==> src/rtl/memory_access_arbiter_pkg.sv <==
// Shared types and constants for the fetch/data memory arbiter.
// Holds FSM states, port ids, the request bundle and the arbitration pick.
// No timing of its own; consumed by the slot and the top.
package memory_access_arbiter_pkg;

    typedef enum logic [1:0] {
        ST_IDLE       = 2'd0,
        ST_ISSUE      = 2'd1,
        ST_WAIT_RDATA = 2'd2
    } state_t;

    localparam logic PORT_INST = 1'b0;
    localparam logic PORT_DATA = 1'b1;

    localparam logic [31:0] ADDR_NOP_DEFAULT = 32'hffff_ffff;

    typedef struct packed {
        logic [31:0] addr;
        logic        write;
        logic [31:0] wdata;
        logic [31:0] wmask;
    } req_t;

    // With both ports pending, fair mode alternates away from the last winner.
    function automatic logic pick_port(input logic fair, input logic i_pend,
                                       input logic d_pend, input logic last_grant);
        if (i_pend && d_pend) begin
            return fair ? ~last_grant : PORT_DATA;
        end
        return d_pend ? PORT_DATA : PORT_INST;
    endfunction

endpackage

==> src/rtl/memory_access_arbiter_request_slot.sv <==
// request_slot: one-entry request buffer in front of the arbiter.
// Latency: loads on start&ready, visible the next cycle; clears on retire.
// Backpressure: slot_rdy is low from the cycle after load until clear.
module request_slot
    import memory_access_arbiter_pkg::*;
(
    input  logic        clk,
    input  logic        rst_n,
    input  logic        load,
    input  logic        clear,
    input  logic [31:0] req_addr,
    input  logic        req_write,
    input  logic [31:0] req_wdata,
    input  logic [31:0] req_wmask,
    output logic        slot_vld,
    output logic        slot_rdy,
    output logic [31:0] slot_addr,
    output logic        slot_write,
    output logic [31:0] slot_wdata,
    output logic [31:0] slot_wmask
);

    req_t slot_q;

    always_ff @(posedge clk or negedge rst_n) begin
        if (!rst_n) begin
            slot_vld <= 1'b0;
            slot_q   <= '0;
        end else if (clear) begin
            slot_vld <= 1'b0;
        end else if (load && !slot_vld) begin
            slot_vld <= 1'b1;
            slot_q   <= '{addr: req_addr, write: req_write, wdata: req_wdata, wmask: req_wmask};
        end
    end

    assign slot_rdy   = !slot_vld;
    assign slot_addr  = slot_q.addr;
    assign slot_write = slot_q.write;
    assign slot_wdata = slot_q.wdata;
    assign slot_wmask = slot_q.wmask;

endmodule

==> src/rtl/memory_access_arbiter.sv <==
// memory_access_arbiter: shares one unaligned memory controller port between fetch and data.
// Latency: 1 cycle arbitration, then issue; read data returned 1 cycle after mem_rdata_valid.
// Backpressure: each port holds one request (cmd_ready low until retired); ISSUE holds on mem_cmd_ready.
module memory_access_arbiter
    import memory_access_arbiter_pkg::*;
#(
    parameter int          FAIR     = 1,
    parameter logic [31:0] ADDR_NOP = ADDR_NOP_DEFAULT
) (
    input  logic        clk,
    input  logic        rst_n,
    input  logic        i_cmd_start,
    output logic        i_cmd_ready,
    input  logic [31:0] i_addr,
    output logic [31:0] i_rdata,
    output logic        i_rdata_valid,
    input  logic        d_cmd_start,
    input  logic        d_cmd_write,
    output logic        d_cmd_ready,
    input  logic [31:0] d_addr,
    input  logic [31:0] d_wdata,
    input  logic [31:0] d_wmask,
    output logic [31:0] d_rdata,
    output logic        d_rdata_valid,
    output logic        mem_cmd_start,
    output logic        mem_cmd_write,
    input  logic        mem_cmd_ready,
    output logic [31:0] mem_addr,
    output logic [31:0] mem_wdata,
    output logic [31:0] mem_wmask,
    input  logic [31:0] mem_rdata,
    input  logic        mem_rdata_valid
);

    logic        i_vld, d_vld;
    logic        i_clear, d_clear;
    logic [31:0] i_s_addr, i_s_wdata, i_s_wmask;
    logic [31:0] d_s_addr, d_s_wdata, d_s_wmask;
    logic        i_s_write, d_s_write;
    req_t        i_slot, d_slot, cur;

    state_t      state, state_nxt;
    logic        sel, sel_nxt;
    logic        last_grant, last_grant_nxt;
    logic        retire;
    logic        i_pulse_nxt, d_pulse_nxt;

    // Fetch is read-only, so its slot never carries write data.
    request_slot u_i_slot (
        .clk        (clk),
        .rst_n      (rst_n),
        .load       (i_cmd_start & i_cmd_ready),
        .clear      (i_clear),
        .req_addr   (i_addr),
        .req_write  (1'b0),
        .req_wdata  (32'h0),
        .req_wmask  (32'h0),
        .slot_vld   (i_vld),
        .slot_rdy   (i_cmd_ready),
        .slot_addr  (i_s_addr),
        .slot_write (i_s_write),
        .slot_wdata (i_s_wdata),
        .slot_wmask (i_s_wmask)
    );

    request_slot u_d_slot (
        .clk        (clk),
        .rst_n      (rst_n),
        .load       (d_cmd_start & d_cmd_ready),
        .clear      (d_clear),
        .req_addr   (d_addr),
        .req_write  (d_cmd_write),
        .req_wdata  (d_wdata),
        .req_wmask  (d_wmask),
        .slot_vld   (d_vld),
        .slot_rdy   (d_cmd_ready),
        .slot_addr  (d_s_addr),
        .slot_write (d_s_write),
        .slot_wdata (d_s_wdata),
        .slot_wmask (d_s_wmask)
    );

    assign i_slot = '{addr: i_s_addr, write: i_s_write, wdata: i_s_wdata, wmask: i_s_wmask};
    assign d_slot = '{addr: d_s_addr, write: d_s_write, wdata: d_s_wdata, wmask: d_s_wmask};
    assign cur    = (sel == PORT_DATA) ? d_slot : i_slot;

    assign i_clear = retire && (sel == PORT_INST);
    assign d_clear = retire && (sel == PORT_DATA);

    always_ff @(posedge clk or negedge rst_n) begin
        if (!rst_n) begin
            state         <= ST_IDLE;
            sel           <= PORT_INST;
            last_grant    <= PORT_INST;
            i_rdata_valid <= 1'b0;
            d_rdata_valid <= 1'b0;
            i_rdata       <= '0;
            d_rdata       <= '0;
        end else begin
            state         <= state_nxt;
            sel           <= sel_nxt;
            last_grant    <= last_grant_nxt;
            i_rdata_valid <= i_pulse_nxt;
            d_rdata_valid <= d_pulse_nxt;
            if (i_pulse_nxt) begin
                i_rdata <= mem_rdata;
            end
            if (d_pulse_nxt) begin
                d_rdata <= mem_rdata;
            end
        end
    end

    always_comb begin
        state_nxt      = state;
        sel_nxt        = sel;
        last_grant_nxt = last_grant;
        retire         = 1'b0;
        i_pulse_nxt    = 1'b0;
        d_pulse_nxt    = 1'b0;
        mem_cmd_start  = 1'b0;
        mem_cmd_write  = 1'b0;
        mem_addr       = ADDR_NOP;
        mem_wdata      = '0;
        mem_wmask      = '0;

        case (state)
            ST_IDLE: begin
                if (i_vld || d_vld) begin
                    sel_nxt        = pick_port(FAIR != 0, i_vld, d_vld, last_grant);
                    last_grant_nxt = sel_nxt;
                    state_nxt      = ST_ISSUE;
                end
            end
            ST_ISSUE: begin
                mem_addr      = cur.addr;
                mem_cmd_write = cur.write;
                mem_wdata     = cur.wdata;
                mem_wmask     = cur.wmask;
                mem_cmd_start = mem_cmd_ready;
                if (mem_cmd_ready) begin
                    // Stores are posted: the slot frees as soon as downstream takes it.
                    if (cur.write) begin
                        retire    = 1'b1;
                        state_nxt = ST_IDLE;
                    end else begin
                        state_nxt = ST_WAIT_RDATA;
                    end
                end
            end
            ST_WAIT_RDATA: begin
                mem_addr = cur.addr;
                if (mem_rdata_valid) begin
                    retire      = 1'b1;
                    i_pulse_nxt = (sel == PORT_INST);
                    d_pulse_nxt = (sel == PORT_DATA);
                    state_nxt   = ST_IDLE;
                end
            end
            default: state_nxt = ST_IDLE;
        endcase
    end

endmodule

==> config.mk <==
export PLATFORM = asap7
export DESIGN_NAME = memory_access_arbiter
export DESIGN_NICKNAME = d
export VERILOG_FILES = /design/src/rtl/memory_access_arbiter_pkg.sv /design/src/rtl/memory_access_arbiter_request_slot.sv /design/src/rtl/memory_access_arbiter.sv
export SDC_FILE = /design/constraint.sdc
export NUM_CORES = 1
export LEC_CHECK = 0
export BUFFER_PORTS_ARGS = -buffer_cell BUFx4_ASAP7_75t_R
export CORE_ASPECT_RATIO = 1.25
export CORE_MARGIN = 1
export CORE_UTILIZATION = 35
export CORNER = BC
export CTS_CLUSTER_SIZE = 25
export DETAILED_ROUTE_END_ITERATION = 10
export SYNTH_ARGS = -nofsm -noshare
export SYNTH_HDL_FRONTEND = slang
export SYNTH_SLANG_ARGS = --single-unit
==> constraint.sdc <==
# times in ps, capacitances in fF
create_clock -name clk -period 203 [get_ports clk]
set_input_delay 20.3 -clock clk [delete_from_list [all_inputs] [get_ports clk]]
set_output_delay 20.3 -clock clk [all_outputs]
set_load 2 [all_outputs]
==> results of run 1 <==
==> final cells by class <==
class                   instances  area (um^2)
well taps                     164         4.78
repair buffers                791         83.2
inverters                     171         7.57
tie cells                     200         8.75
flip-flops and latches        200         75.8
fillers                      1986          152
clock buffers                  23         6.27
multi-input cells             572         57.1
clock inverters                 9         1.36
==> worst register-to-register path, stage by stage (launching register included) <==
cell,delay (ps)
DFFASRHQNx1,44
BUFx3,18
BUFx3,13
BUFx6f,12
BUFx6f,13
NOR2x2,9
AO21x2,25
BUFx6f,20
BUFx6f,19
BUFx12f,13
OR3x1,11
OA21x2,16
==> cells by family (layout without fill, tap and decap cells) <==
| group | after synthesis | count (layout) | synth area share |
|---|---|---|---|
| DFF | 200 | 200 | 0.536 |
| AOI/OAI and AO/OA | 233 | 234 | 0.157 |
| buffers and inverters | 242 | 994 | 0.0947 |
| and+or+nand+nor | 337 | 337 | 0.211 |
| other | 1 | 200 | 0.000310 |
| xor gates and xnor gates | 1 | 1 | 0.00113 |
==> routing by layer <==
| metal | part of all wire | track usage | vias to the layer above |
|---|---|---|---|
| M7 | 0 | 0 | - |
| M4 | 0.096 | 0.0346 | 186 |
| M2 | 0.37 | 0.237 | 7074 |
| M6 | 0 | 0 | 0 |
| M1 | - | - | 4838 |
| M3 | 0.49 | 0.217 | 928 |
| M5 | 0.044 | 0.0351 | 4 |
==> report_power, final <==
part / internal, W / switching (W) / total, W
Clock: 0.000917 / 0.000651 / 0.00157
Sequential: 0.00263 / 0.000578 / 0.00321
Combinational: 0.00382 / 0.00275 / 0.00657
Total: 0.00737 / 0.00398 / 0.0113
==> state kept, by name, indices dropped and copies added, names as in the netlist, 2 cells and up <==
signal / count
d_rdata: 32
i_rdata: 32
state: 2
u_d_slot.slot_addr: 32
u_d_slot.slot_wdata: 32
u_d_slot.slot_wmask: 32
u_i_slot.slot_addr: 32
==> repair_timing <==
action / 4_1_cts / 5_1_grt
setup buffers: 30 / 25
cloned: 25 / 27
endpoints found under the hold margin: 219 / 24
hold buffers: 299 / 23
resized for setup: 255 / 190
pin swaps: 30 / 58
setup endpoints to repair: 121 / 271
==> Yosys cell counts, types with 2 or more instances <==
cell type | instances | area, um^2
OR3x1 | 100 | 8.75
AND2x2 | 66 | 5.77
BUFx6f | 4 | 0.583
AO32x1 | 2 | 0.233
NAND2x1 | 35 | 3.06
BUFx4f | 4 | 0.467
BUFx2 | 49 | 3.57
INVx2 | 2 | 0.117
AO21x1 | 129 | 11.3
OA21x2 | 99 | 10.1
INVx1 | 168 | 7.35
AND3x1 | 2 | 0.175
DFFASRHQNx1 | 200 | 75.8
NOR2x1 | 130 | 11.4
BUFx3 | 14 | 1.22
==> through the flow <==
step	hold WS, ps	total power, W	instances	util
floorplan	3.40	0.00623	1213	-
global placement	34.7	0.00804	1679	0.473
detailed placement	34.8	0.00804	1679	0.473
CTS	0.0303	0.0109	2065	0.584
global route	0.0543	0.0117	2130	0.617
finish	1.30	0.0113	2130	0.617
==> final timing paths <==
kind	start	slack [ps]	end	depth (start not counted)
worst max register to register	state[1]$_DFFE_PN0P_	-24	u_d_slot.slot_wdata[11]$_DFFE_PN0P_	11
worst max-delay path	last_grant$_DFFE_PN0P_	-45	mem_wmask[18]	6
worst min register to register	i_rdata[10]$_DFFE_PN0P_	48	i_rdata[10]$_DFFE_PN0P_	2
min in group asynchronous	rst_n	6	i_rdata[0]$_DFFE_PN0P_	4
worst min-delay path	mem_rdata[0]	1	d_rdata[0]$_DFFE_PN0P_	4
max in group asynchronous	rst_n	162	u_d_slot.slot_wdata[14]$_DFFE_PN0P_	4
==> results.py, run 1 <==
metrics = {
    "synth": {
        "async_flop_share": 1.00,
        "netlist_instances": 1014,
        "yosysWarnings": 1,
        "synthFlopType": "DFFASRHQNx1",
        "synth-seq-cells": 200,
        "syn_area_um2": 141,
        "yosysSeqAreaShare": 0.536,
        "syn_avg_cell_area_um2": 0.139,
        "ys_types": 25,
    },
    "pwr": {
        "leakagePower_nw": 152,
        "ir_worst_vdd_mv": 13.2,
        "power_density_nw_per_um2": 46300,
    },
    "timing": {
        "worstMarginPinSlew_ps": 94.5,
        "post-route-min-period_ps": 248,
        "final_max_slew_viol_count": 0,
        "setup_ws_ps": -44.9,
        "maxSlewHeadroom": 0.705,
        "setup_viol_count_final": 261,
        "finalHoldViolCount": 0,
        "rsz0062_at_grt": "true",
        "fmax_mhz": 4030,
        "finalCritPeriodShare": 1.22,
        "final.setup_skew_ps": 4.37,
        "tns_ps": -5951,
    },
    "clock_network": {
        "clk_path_buf_depth": 2,
        "clockRootBuffer": "BUFx8",
        "clkLatencyLatePin_ps": 60,
        "cts_made_buffers": 17,
        "htreeDepth": 4,
        "clkTransAtPathRegs_ps": 12,
        "cts_tree": "done",
        "clkSinkCount": 200,
    },
    "drt": {
        "drc": 0,
        "drt_iter0_markers": 294,
        "wl_m2_um": 1710,
        "wl_m4_um": 450,
        "wl_um": 4680,
        "ant_nets": 0,
        "drt-wirelength-per-cell_um": 2.20,
        "dr.pass1.iters": 4,
        "via_count": 13030,
        "viasPerCell": 6.12,
        "wl_m3_um": 2310,
    },
    "global_route": {
        "grt_overflow_total": 0,
        "grt_usage": 0.107,
        "grt_max_degree": 41,
        "grt_pass1_wl_um": 6530,
        "grt_pass1_vias": 11991,
    },
    "cells_and_area": {
        "fin_nets": 2120,
        "insertedDiodeCount": 0,
        "fin_area_um2": 245,
        "drive_above_1_share": 0.542,
        "mostFrequentLayoutCell": "BUFx2",
        "mostFrequentLayoutCells": "324 x BUFx2, 257 x BUFx4, 200 x DFFASRHQNx1, 200 x TIEHIx1, 168 x INVx1",
        "syn2layout_area_growth_pct": 73.2,
    },
    "status": {
        "violations": "setup timing",
        "status": "finished with violations",
    },
    "worst_setup_path": {
        "path_buf_inv": 4,
        "crit_family": "buffers and inverters",
        "crit_top_cell": "BUFx6f",
        "slowest_delay_ps": 49,
        "crit_type": "reg2out",
        "cp-start-kind": "flop",
        "crit_path_end_kind": "output pin",
        "cp_max_fo": 6,
        "required_ps": 183,
        "crit_arrival_ps": 228,
        "cp_slowest_cell": "DFFASRHQNx1",
        "path_cells": "BUFx6f -> OR3x2 -> BUFx6f -> BUFx6f -> NOR2x1 -> BUFx4f",
    },
    "die": {
        "die_x_um": 20.0,
        "std_cell_rows": 82,
        "initial_core_util": 0.356,
        "core_um2": 397,
        "dieArea_um2": 489,
        "die_height_um": 24.5,
        "ios": 333,
    },
    "flow_run": {
        "max_cap_violations": 0,
    },
    "worst_hold_path": {
        "hold_class": "in2reg",
    },
    "placement": {
        "dpl_cell_area_um2": 188,
        "pre_cts_slack_ps": 1.54,
        "gp_congestion": 0.547,
        "numPortBuffers": 332,
        "hpwl_um": 2780,
    },
}
No activity file was read; power rests on OpenSTA's default activity.
==> run 2: changes to the inputs <==
Settings changed: REMOVE_ABC_BUFFERS from default to 1.
Clock period 203 ps to 320 ps, I/O delays scaled along.
==> run 2 against run 1 <==
Against the previous run: the flow now finishes without violations; clock skew up 0.92 ps; sequential power is 38% lower; clock-buffer cell count is 3 lower; first-iteration DRC count down 30%; flip-flop and latch count is the same; register-to-register slack better by 44 ps; sequential share of layout area rose by 6.5 points; critical path depth decreased by 2; final cell count fell by 15%; core utilization fell by 11 points; critical endpoint is now mem_addr[30].
==> results.py, run 2 (synthesis gave the netlist of run 1 again) <==
metrics = {
    "die": {
        "dieArea_um2": 489,
        "ios": 333,
        "std_cell_rows": 82,
        "initial_core_util": 0.356,
        "core_um2": 397,
        "die_x_um": 20.0,
        "die_height_um": 24.5,
    },
    "worst_setup_path": {
        "crit_type": "reg2out",
        "crit_path_end_kind": "output pin",
        "slowest_delay_ps": 59,
        "required_ps": 288,
        "reg2reg_depth": 5,
        "reg2reg_to": "u_d_slot.slot_wmask[9]$_DFFE_PN0P_",
        "path_cells": "BUFx3 -> XOR2x2 -> NAND2x1 -> BUFx4",
        "cp_slowest_cell": "XOR2x2",
        "cp_max_fo": 32,
        "cp-start-kind": "flop",
        "crit_arrival_ps": 281,
        "rr_startpoint": "last_grant$_DFFE_PN0P_",
        "reg2reg_slack_ps": 20,
    },
    "timing": {
        "finalCritPeriodShare": 0.979,
        "finalHoldViolCount": 0,
        "post-route-min-period_ps": 313,
        "final_max_slew_viol_count": 0,
        "final.setup_skew_ps": 5.29,
        "setup_viol_count_final": 0,
        "tns_ps": 0,
        "worstMarginPinSlew_ps": 239,
        "rsz0062_at_grt": "false",
        "maxSlewHeadroom": 0.253,
        "setup_ws_ps": 6.66,
        "fmax_mhz": 3190,
    },
    "clock_network": {
        "htreeDepth": 4,
        "clkLatencyLatePin_ps": 61,
        "clkSinkCount": 200,
        "clkTransAtPathRegs_ps": 14,
        "cts_made_buffers": 17,
        "clockRootBuffer": "BUFx8",
        "clk_path_buf_depth": 2,
        "cts_tree": "done",
    },
    "drt": {
        "wl_m2_um": 1450,
        "drt_iter0_markers": 207,
        "wl_m4_um": 372,
        "wl_um": 3740,
        "via_count": 11193,
        "wl_m3_um": 1680,
        "ant_nets": 0,
        "drt-wirelength-per-cell_um": 2.07,
        "dr.pass1.iters": 3,
        "viasPerCell": 6.18,
        "drc": 0,
    },
    "cells_and_area": {
        "ff_latch_area_um2": 75.8,
        "utilization": 0.510,
        "mostFrequentLayoutCells": "332 x BUFx4, 200 x DFFASRHQNx1, 200 x TIEHIx1",
        "drive_above_1_share": 0.413,
        "fin_nets": 1801,
        "syn2layout_area_growth_pct": 43.1,
        "mostFrequentLayoutCell": "BUFx4",
        "insertedDiodeCount": 0,
        "multi_input_area_um2": 52.1,
        "nFillCells": 2105,
        "fin_area_um2": 202,
    },
    "status": {
        "status": "finished, final reports clean",
    },
    "global_route": {
        "grt_usage": 0.0922,
        "grt_overflow_total": 0,
        "grt_max_degree": 98,
        "grt_pass1_vias": 10475,
        "grt_pass1_wl_um": 5720,
    },
    "placement": {
        "pre_cts_slack_ps": 69.2,
        "hpwl_um": 2630,
        "dpl_cell_area_um2": 185,
        "numPortBuffers": 332,
        "gp_congestion": 0.554,
    },
    "worst_hold_path": {
        "min_path_cells": 3,
        "hp-start": "d_wdata[6]",
        "hold_class": "in2reg",
        "hold_path_end": "u_d_slot.slot_wdata[6]$_DFFE_PN0P_",
    },
    "pwr": {
        "power_density_nw_per_um2": 29700,
        "leakagePower_nw": 105,
        "ir_worst_vdd_mv": 8.00,
        "finalPower_w": 0.00601,
    },
    "flow_run": {
        "max_cap_violations": 0,
    },
}
run 2: changes by cell type in the layout (fill, tap and decap cells not counted), sizes merged:
cell,change
CKINVDC,+3
OA31,-1
BUF,-321
run 2: per-stage QoR:
step,instances,hold slack (ps)
global route,1811,0.132
detailed placement,1654,47.5
CTS,1805,0.0436
finish,1811,2.22
floorplan,1142,15.1
global placement,1654,46.5
run 2: final cells by class:
cell class | instances | share of cell area
inverters | 171 | 0.0373
well taps | 164 | 0.0236
multi-input cells | 571 | 0.258
clock inverters | 12 | 0.0113
flip-flops and latches | 200 | 0.375
repair buffers | 473 | 0.223
clock buffers | 20 | 0.0286
tie cells | 200 | 0.0433
run 2: repair_timing:
item	CTS	global route
endpoints found under the setup margin	0	49
endpoints found under the hold margin	136	2
setup buffers	0	4
hold buffers	119	2
resized for setup	0	1
run 2: where the power goes:
group | switching [W] | internal (W)
combinational | 0.00136 | 0.00169
sequential | 0.000328 | 0.00167
clock | 0.000418 | 0.000546
total | 0.00211 | 0.00390
run 2: worst max-delay path: cells and delay by family (launching register included):
| kind | cells | cell delay, ps |
|---|---|---|
| buffers and inverters | 2 | 47 |
| and+or+nand+nor | 1 | 34 |
| DFF | 1 | 58 |
| xor gates and xnor gates | 1 | 59 |
run 2: how the worst max path moves through the flow:
| stage | end | startpoint | slack, ps | depth (start not counted) |
|---|---|---|---|---|
| floorplan | u_d_slot.slot_addr[0]$_DFFE_PN0P_ | last_grant$_DFFE_PN0P_ | -211 | 4 |
| global placement | mem_wmask[0] | state[1]$_DFFE_PN0P_ | 72 | 5 |
| detailed placement | mem_wmask[19] | state[1]$_DFFE_PN0P_ | 69 | 5 |
| CTS | mem_wmask[19] | state[1]$_DFFE_PN0P_ | 2 | 5 |
| global route | mem_wdata[0] | state[1]$_DFFE_PN0P_ | 3 | 5 |
| finish | mem_addr[30] | state[1]$_DFFE_PN0P_ | 7 | 4 |
run 2: metal layers:
layer	vias to the layer above	GRT usage
M7	-	0
M6	0	0
M5	2	0.0379
M4	184	0.0357
M3	703	0.171
M2	6107	0.211
M1	4197	-
==> run 3: changes to the inputs <==
Settings changed: CORE_ASPECT_RATIO 1.25 to 0.7.
==> run 3 against run 2 <==
Against the previous run: maximum frequency grew 2.3%; worst hold slack lost 1.1 ps; clock skew shrank 0.22 ps; critical path type unchanged; final cell count shrank 0.11%; die area grew 0.17%; largest power group unchanged; flip-flop and latch count is the same; non-clock buffer count grew 40; worst setup slack gained 7.0 ps; critical path depth grew 1; first-iteration DRC count grew 23%; via count grew 3.4%.
==> results.py, run 3 (synthesis gave the netlist of run 1 again) <==
metrics = {
    "flow_run": {
        "max_cap_violations": 0,
    },
    "pwr": {
        "power.switching_w": 0.00215,
        "power_density_nw_per_um2": 29500,
        "p_seq_frac": 0.331,
        "p_comb_frac": 0.509,
        "intPower_w": 0.00387,
        "power_frac_clock": 0.160,
        "swShare": 0.357,
        "ir_worst_vdd_mv": 8.58,
        "leakagePower_nw": 106,
    },
    "drt": {
        "dr.pass1.iters": 4,
        "wl_um": 3970,
        "ant_nets": 0,
        "viasPerCell": 6.40,
        "drt_iter0_markers": 254,
        "drc": 0,
        "via_count": 11577,
        "drt-wirelength-per-cell_um": 2.19,
    },
    "status": {
        "status": "finished, final reports clean",
    },
    "die": {
        "std_cell_rows": 61,
        "die_height_um": 18.8,
        "dieArea_um2": 489,
        "core_um2": 395,
        "initial_core_util": 0.358,
        "die_x_um": 26.0,
        "ios": 333,
    },
    "clock_network": {
        "cts_made_buffers": 17,
        "post_cts_resized": 0,
        "clk_path_buf_depth": 2,
        "cts_tree": "done",
        "clkSinkCount": 200,
        "htreeDepth": 4,
        "clockRootBuffer": "BUFx8",
        "clkLatencyLatePin_ps": 60,
        "clkTransAtPathRegs_ps": 16,
    },
    "worst_setup_path": {
        "cp-start-kind": "flop",
        "crit_start": "state[1]$_DFFE_PN0P_",
        "crit_arrival_ps": 274,
        "cp_max_fo": 22,
        "cp-endpoint": "mem_wmask[16]",
        "rr_startpoint": "last_grant$_DFFE_PN0P_",
        "reg2reg_to": "u_i_slot.slot_addr[10]$_DFFE_PN0P_",
        "crit_type": "reg2out",
        "reg2reg_depth": 6,
        "reg2reg_slack_ps": 55,
        "crit_path_end_kind": "output pin",
        "required_ps": 288,
    },
    "cells_and_area": {
        "multi_input_area_um2": 52.1,
        "mostFrequentLayoutCell": "BUFx4",
        "fin_area_um2": 204,
        "fin_nets": 1841,
        "drive_above_1_share": 0.427,
        "mostFrequentLayoutCells": "332 x BUFx4, 200 x DFFASRHQNx1, 200 x TIEHIx1",
        "syn2layout_area_growth_pct": 44.4,
        "nFillCells": 2094,
        "insertedDiodeCount": 0,
        "final_cell_count_no_fill": 1809,
        "ff_latch_area_um2": 75.8,
    },
    "timing": {
        "fmax_mhz": 3260,
        "post-route-min-period_ps": 306,
        "finalCritPeriodShare": 0.957,
        "worstMarginPinSlew_ps": 227,
        "setup_viol_count_final": 0,
        "final_max_slew_viol_count": 0,
        "rsz0062_at_grt": "false",
        "finalHoldViolCount": 0,
        "maxSlewHeadroom": 0.291,
        "final.setup_skew_ps": 5.07,
    },
    "placement": {
        "dp_cells": 1616,
        "dpl_cell_area_um2": 184,
        "numPortBuffers": 332,
        "hpwl_um": 2750,
        "gp_congestion": 0.563,
    },
    "global_route": {
        "grt_usage": 0.0971,
        "grt_pass1_wl_um": 6030,
        "grt_overflow_total": 0,
        "grt_pass1_vias": 11039,
        "grt_max_degree": 98,
    },
    "worst_hold_path": {
        "hold_class": "in2reg",
    },
}
-- run 3: cell count changes in the layout (fill, tap and decap cells not counted) --
| cell | delta |
|---|---|
| BUFx2 | +37 |
| BUFx3 | +7 |
| BUFx6f | -4 |
| INVx4 | +3 |
| CKINVDCx6p67 | +2 |
| INVx3 | -2 |
| BUFx12 | -1 |
| BUFx8 | -1 |
| INVx5 | -1 |
| OR3x2 | +1 |
| OR3x4 | -1 |
-- run 3: cell type report --
class,count,area share
Inverter,171,0.0369
Timing Repair Buffer,513,0.235
Multi-Input combinational cell,571,0.255
Clock inverter,14,0.0147
Tap cell,122,0.0174
Clock buffer,18,0.0264
Tie cell,200,0.0429
Sequential cell,200,0.372
-- run 3: power groups by stage --
stage               Combinational, W  Sequential, W  Clock (W)
global placement             0.00301        0.00202          0
floorplan                    0.00198        0.00199          0
finish                       0.00307        0.00200   0.000963
detailed placement           0.00302        0.00202          0
CTS                          0.00307        0.00200   0.000977
global route                 0.00321        0.00203    0.00100
-- run 3: how the worst min path moves through the flow --
stage	from	end	slack [ps]	cells past startpoint
floorplan	rst_n	d_rdata[0]$_DFFE_PN0P_	15	0
global placement	u_d_slot.slot_vld$_DFFE_PN0P_	u_d_slot.slot_vld$_DFFE_PN0P_	47	1
detailed placement	i_rdata[24]$_DFFE_PN0P_	i_rdata[24]$_DFFE_PN0P_	48	2
CTS	d_wmask[8]	u_d_slot.slot_wmask[8]$_DFFE_PN0P_	0.02	3
global route	d_addr[23]	u_d_slot.slot_addr[23]$_DFFE_PN0P_	0.03	3
finish	d_addr[8]	u_d_slot.slot_addr[8]$_DFFE_PN0P_	1	3
-- run 3: per-stage QoR --
step / worst slack (ps) / utilization / TNS (ps) / total power, W / hold WS [ps]
after floorplan: -211 / - / -25564 / 0.00397 / 15.1
after global placement: 70.5 / 0.466 / 0 / 0.00503 / 47.2
after detailed placement: 69.8 / 0.466 / 0 / 0.00504 / 47.8
after CTS: 3.36 / 0.515 / 0 / 0.00605 / 0.0230
after global routing: 4.88 / 0.517 / 0 / 0.00623 / 0.0264
final: 13.7 / 0.517 / 0 / 0.00603 / 1.11
-- run 3: worst max-delay path, stage by stage (launching register included) --
cell and delay, ps:
DFFASRHQNx1 54, INVx1 22, OR3x2 44, BUFx3 37, NOR2x1 14, BUFx4 22
-- run 3: repair_timing --
item	4_1_cts	5_1_grt
setup buffers	0	3
hold buffers	153	5
endpoints found under the setup margin	0	32
endpoints found under the hold margin	143	5
-- run 3: per-layer routing --
metal  wire length [um]  up-vias  GRT usage  part of all wire
M7                    0        -          0                 0
M6                    0        0          0                 0
M5                  266        2     0.0423             0.067
M4                  426      253     0.0445              0.11
M3                 1770      766      0.177              0.45
M2                 1500     6279      0.220              0.38
M1                    -     4277          -                 -
